File: config.mk
export PLATFORM = asap7
export DESIGN_NAME = seq_multiplier_flat
export DESIGN_NICKNAME = d
export VERILOG_FILES = /design/src/rtl/seq_multiplier_pkg.sv /design/src/rtl/seq_multiplier_if.sv /design/src/rtl/seq_multiplier_adderN.sv /design/src/rtl/seq_multiplier.sv /design/src/flat_wrapper.sv
export SDC_FILE = /design/constraint.sdc
export NUM_CORES = 1
export LEC_CHECK = 0
export BUFFER_PORTS_ARGS = -buffer_cell BUFx3_ASAP7_75t_R
export CORE_MARGIN = 1
export CORE_UTILIZATION = 48
export CORNER = WC
export CTS_CLUSTER_SIZE = 20
export DETAILED_ROUTE_END_ITERATION = 6
export PLACE_DENSITY = 0.78
export SLEW_MARGIN = 20
export SYNTH_ARGS = -nofsm -noshare
export SYNTH_HDL_FRONTEND = slang
export SYNTH_SLANG_ARGS = --single-unit
File: constraint.sdc
# times in ps, capacitances in fF
create_clock -name clk -period 2940 [get_ports clk]
set_input_delay 147 -clock clk [delete_from_list [all_inputs] [get_ports clk]]
set_output_delay 147 -clock clk [all_outputs]
set_load 1 [all_outputs]
File: src/rtl/seq_multiplier_pkg.sv
// Shared types and constants for the shift-add sequential multiplier.
// Latency: n/a (declarations only).
// Backpressure: n/a.
package seq_multiplier_pkg;

  // Default operand width in bits.
  localparam int DEFAULT_N = 18;

  // Controller states: wait for start, iterate N times, one-cycle completion.
  typedef enum logic [1:0] {
    IDLE = 2'd0,
    RUN  = 2'd1,
    DONE = 2'd2
  } state_t;

endpackage

File: src/rtl/seq_multiplier_if.sv
// Request/result bundle between a multiply requester and seq_multiplier.
// Latency: n/a (wires only).
// Backpressure: none; start is only accepted while the multiplier is idle.
// Ports (signals):
//   start   - request a multiply (master -> slave)
//   a, b    - unsigned operands, N bits each (master -> slave)
//   busy    - multiplier is iterating (slave -> master)
//   done    - one-cycle completion strobe (slave -> master)
//   product - last completed 2N-bit product (slave -> master)
interface seq_multiplier_if
  import seq_multiplier_pkg::*;
#(
  parameter int N = DEFAULT_N
) ();

  logic           start;
  logic [N-1:0]   a;
  logic [N-1:0]   b;
  logic           busy;
  logic           done;
  logic [2*N-1:0] product;

  modport master (
    output start, a, b,
    input  busy, done, product
  );

  modport slave (
    input  start, a, b,
    output busy, done, product
  );

endinterface

File: src/rtl/seq_multiplier_adderN.sv
// N-bit ripple-carry adder used for the multiplier's add step.
// Latency: purely combinational.
// Backpressure: n/a.
// Ports: a_i, b_i - addends; cin_i - carry in; sum_o - N-bit sum; cout_o - carry out.
module adderN
  import seq_multiplier_pkg::*;
#(
  parameter int N = DEFAULT_N
) (
  input  logic [N-1:0] a_i,
  input  logic [N-1:0] b_i,
  input  logic         cin_i,
  output logic [N-1:0] sum_o,
  output logic         cout_o
);

  // Carry is walked bit by bit through a block-local variable so the chain
  // stays a simple ripple without a self-referencing vector net.
  always_comb begin
    logic carry;
    carry = cin_i;
    sum_o = '0;
    for (int i = 0; i < N; i++) begin
      sum_o[i] = a_i[i] ^ b_i[i] ^ carry;
      carry    = (a_i[i] & b_i[i]) | (carry & (a_i[i] ^ b_i[i]));
    end
    cout_o = carry;
  end

endmodule

File: src/rtl/seq_multiplier.sv
// Unsigned N x N sequential shift-add multiplier producing a 2N-bit product.
// Latency: N cycles from accepted start to done; N+2 cycles per operation back to back.
// Backpressure: start is sampled only in IDLE; starts during RUN/DONE are dropped, not queued.
// Ports:
//   clk   - clock, rising edge
//   rst_n - asynchronous active-low reset
//   mul   - slave side of seq_multiplier_if (start/a/b in, busy/done/product out)
module seq_multiplier
  import seq_multiplier_pkg::*;
#(
  parameter int N = DEFAULT_N
) (
  input  logic             clk,
  input  logic             rst_n,
  seq_multiplier_if.slave  mul
);

  localparam int            CW   = $clog2(N);
  localparam logic [CW-1:0] LAST = CW'(N - 1);

  state_t         state_q;
  logic [2*N-1:0] p_q;        // {partial sum, remaining multiplier bits}
  logic [N-1:0]   m_q;        // latched multiplicand
  logic [CW-1:0]  cnt_q;      // iterations completed in this run
  logic           busy_q;
  logic           done_q;
  logic [2*N-1:0] product_q;

  logic [N-1:0]   sum;
  logic           cout;
  logic [2*N-1:0] p_d;

  adderN #(
    .N (N)
  ) u_adder (
    .a_i    (p_q[2*N-1:N]),
    .b_i    (m_q),
    .cin_i  (1'b0),
    .sum_o  (sum),
    .cout_o (cout)
  );

  // One shift-add step: add the multiplicand into the upper half when the
  // current multiplier LSB is set, then shift right with the carry entering
  // at the top so no bit of the exact 2N-bit result is lost.
  always_comb begin
    if (p_q[0]) begin
      p_d = {cout, sum, p_q[N-1:1]};
    end else begin
      p_d = {1'b0, p_q[2*N-1:1]};
    end
  end

  // Controller with registered busy/done so neither has a path from start.
  always_ff @(posedge clk or negedge rst_n) begin
    if (!rst_n) begin
      state_q   <= IDLE;
      p_q       <= '0;
      m_q       <= '0;
      cnt_q     <= '0;
      busy_q    <= 1'b0;
      done_q    <= 1'b0;
      product_q <= '0;
    end else begin
      case (state_q)
        IDLE: begin
          done_q <= 1'b0;
          if (mul.start) begin
            p_q     <= {{N{1'b0}}, mul.b};
            m_q     <= mul.a;
            cnt_q   <= '0;
            busy_q  <= 1'b1;
            state_q <= RUN;
          end
        end
        RUN: begin
          p_q   <= p_d;
          cnt_q <= cnt_q + CW'(1);
          if (cnt_q == LAST) begin
            // Final step: publish this step's result directly so product is
            // valid in the same cycle done rises.
            product_q <= p_d;
            busy_q    <= 1'b0;
            done_q    <= 1'b1;
            state_q   <= DONE;
          end
        end
        DONE: begin
          done_q  <= 1'b0;
          state_q <= IDLE;
        end
        default: begin
          busy_q  <= 1'b0;
          done_q  <= 1'b0;
          state_q <= IDLE;
        end
      endcase
    end
  end

  assign mul.busy    = busy_q;
  assign mul.done    = done_q;
  assign mul.product = product_q;

endmodule

File: src/flat_wrapper.sv
// flat-port wrapper written by rule: the top's interface ports become plain ports
module seq_multiplier_flat import seq_multiplier_pkg::*;
#(
  parameter int N = DEFAULT_N
)
  (clk, rst_n, mul_start, mul_a, mul_b, mul_busy, mul_done, mul_product);
  seq_multiplier_if #(.N(N)) mul_i ();
  input  logic clk;
  input  logic rst_n;
  input wire logic [$bits(mul_i.start)-1:0] mul_start;
  input wire logic [$bits(mul_i.a)-1:0] mul_a;
  input wire logic [$bits(mul_i.b)-1:0] mul_b;
  output wire logic [$bits(mul_i.busy)-1:0] mul_busy;
  output wire logic [$bits(mul_i.done)-1:0] mul_done;
  output wire logic [$bits(mul_i.product)-1:0] mul_product;
  assign mul_i.start = mul_start;
  assign mul_i.a = mul_a;
  assign mul_i.b = mul_b;
  assign mul_busy = mul_i.busy;
  assign mul_done = mul_i.done;
  assign mul_product = mul_i.product;
  seq_multiplier #(.N(N)) u_core (.clk(clk), .rst_n(rst_n), .mul(mul_i));
endmodule
==> results.cfg <==
[logic_synthesis]
yosysUniqueCellTypes = 34
synthCells = 516
synthTopCellsByCount = 112 x INVx1, 99 x DFFASRHQNx1, 59 x AO21x1
yosys.area.top_type = DFFASRHQNx1
yosysWarnings = 1
synth-async-reset-ratio_pct = 100
netlist_area_um2 = 76.1
ys_seq_area_share_pct = 49.3
avgSynthCellArea_um2 = 0.147
synth_area_leaders = DFFASRHQNx1 49%, AO21x1 6.8%, INVx1 6.4%
synth_top_area_share_pct = 49.3
synth_ff_type = DFFASRHQNx1
ys_ff_latch = 99
synthMostInstantiatedCell = INVx1

[clock_network]
clk_latency_ps = 96
numCtsBuffers = 9
cts_setup_buffers = 0
cts.clk_slew.worst_paths_ps = 41
post_cts_resized = 0
postCtsHoldBufs = 0
cts_tree = built
clkSinkCount = 99
clockBufferDepth = 2
ctsRootBufferMaster = BUFx4
h-tree-depth = 3

[run]
max_cap_viol_count = 0

[worst_setup_path]
crit_path_max_fanout = 3
critical_path_class = reg2reg
worst_ep_required_time_ps = 3003
cp-start-kind = register
cp_slowest_cell = DFFASRHQNx1
critPathMaxStageDelay_ps = 111
crit_top_cell = FAx1
endpoint_kind = register
arrival_ps = 1475

[routing]
wl_per_cell_um = 1.76
drc = 0
dr.first_iter.drc_count = 144
viasPerCell = 6.42
vias = 4986
ant_nets = 0
first_pass_iters = 3
routed_wl_mm = 1.37

[die]
start_util_pct = 48.9
die_area_um2 = 213
die_h_um = 14.6
die_x_um = 14.6
rows = 46
core_um2 = 156
design.portCount = 77

[sta]
layout_setup_ws_ps = 1528
rsz0062_at_grt = no
timing_hold_violations_final = 0
setup_viol = 0
period_share_pct = 48.0
min_period_ps = 1412
drv_slew = 0
skew_ps = 7.29
tightest_slew_ps = 224
slew_headroom_pct = 29.9
setup_tns_ps = 0
fmax_mhz = 708

[finish]
final_nets = 736
final_util_pct = 57.4
diodes = 0
area_delta_synth_final_pct = 17.4
drive_gt1_share_pct = 24.7

[pwr]
peakVddDrop_v = 0.000520
p_comb_share_pct = 53.5
power_switching_w = 0.0000697
swShare_pct = 38.7
cellPowerDensity_mw_per_mm2 = 2020
power_frac_seq_pct = 37.1
cellLeakagePower_nw = 818
p_int_w = 0.000110
clkPwrFrac_pct = 9.5

[placed_design]
hpwl_um = 960
dpl_worst_slack_ps = 1531
port_buffers = 76
gp_congestion = 0.548

[grt]
overflow = 0
grt_use_total_pct = 8.18
first_global_vias = 4841
grt_max_degree = 67
grt_pass1_wl_mm = 2.26

[min_path]
hp-class = in2async

[status]
status = complete, no violations
[layer usage]
| metal | track usage (%) | wire length (um) |
|---|---|---|
| M4 | 2.26 | 137 |
| M2 | 18.0 | 477 |
| M6 | 0 | 0 |
| M7 | 0 | 0 |
| M5 | 3.25 | 62 |
| M3 | 16.7 | 691 |
[sequential cells by signal, summed over array words and instances (netlist names)]
register,flops
u_core.mul.product,36
u_core.p_q,36
u_core.m_q,18
u_core.cnt_q,5
u_core.state_q,2
u_core.mul.busy,1
u_core.mul.done,1
[worst max-delay path: cells and delay by family, from the launching register on]
family | cells | cell delay [ps]
simple gates | 2 | 86
fa+ha+maj | 17 | 655
buf+inv | 16 | 459
flops | 1 | 111
compound gates | 2 | 66
[power groups by stage]
stage                     sequential, W  combinational, W  clock (W)
after global routing          0.0000678          0.000102  0.0000182
after CTS                     0.0000668         0.0000964  0.0000173
after detailed placement      0.0000678         0.0000961          0
after global placement        0.0000674         0.0000939          0
final                         0.0000668         0.0000964  0.0000171
after floorplan               0.0000653         0.0000830          0
[worst paths after layout]
path | startpoint | end | slack, ps | cells after the start
hold reg to reg | u_core.mul.product[8] | u_core.mul.product[8] | 83 | 1
hold / removal | rst_n | u_core.mul.product[31] | 48 | 1
setup reg to reg | u_core.p_q[18] | u_core.mul.product[34] | 1528 | 37
min in group clk | mul_a[3] | u_core.m_q[3] | 73 | 2
setup / recovery | u_core.p_q[18] | u_core.mul.product[34] | 1528 | 37
max in group asynchronous | rst_n | u_core.mul.product[28] | 2690 | 3
[cell usage in the layout (no fill, tap or decap), drive strengths merged, types with 2 or more instances in the layout]
cell	count
AO221	2
DFFASRHQN	99
XNOR2	2
OA21	21
BUF	101
TIEHI	99
OAI21	2
OAI22	17
AO21	59
OA211	9
AOI21	36
FA	17
AND2	19
OR3	8
NOR2	31
INV	117
AND3	38
NAND2	2
[per-stage QoR]
stage                     hold slack, ps  area [um^2]  power [W]  cells
after global routing                38.6         89.3   0.000188    777
after CTS                           68.9         88.7   0.000181    775
after floorplan                     80.6         80.4   0.000148    614
final                               47.8         89.3   0.000180    777
after global placement              83.8         86.5   0.000161    755
after detailed placement            84.6         87.0   0.000164    759
[layout make-up]
type,instances,area [um^2]
Tie cell,99,4.33
Sequential cell,99,37.5
Tap cell,92,2.68
Timing Repair Buffer,86,8.12
Clock buffer,15,1.59
Inverter,116,5.19
Fill cell,816,66.3
Multi-Input combinational cell,269,29.8
Clock inverter,1,0.0729
[cell families after synthesis]
family	count (synthesis)	synth area share, %
compound gates	147	20.6
xor+xnor	2	0.422
fa+ha+maj	17	4.56
buf+inv	147	11.4
flops	99	49.3
other cells	1	0.0575
simple gates	103	13.6
No activity file was read; power rests on OpenSTA's default activity.
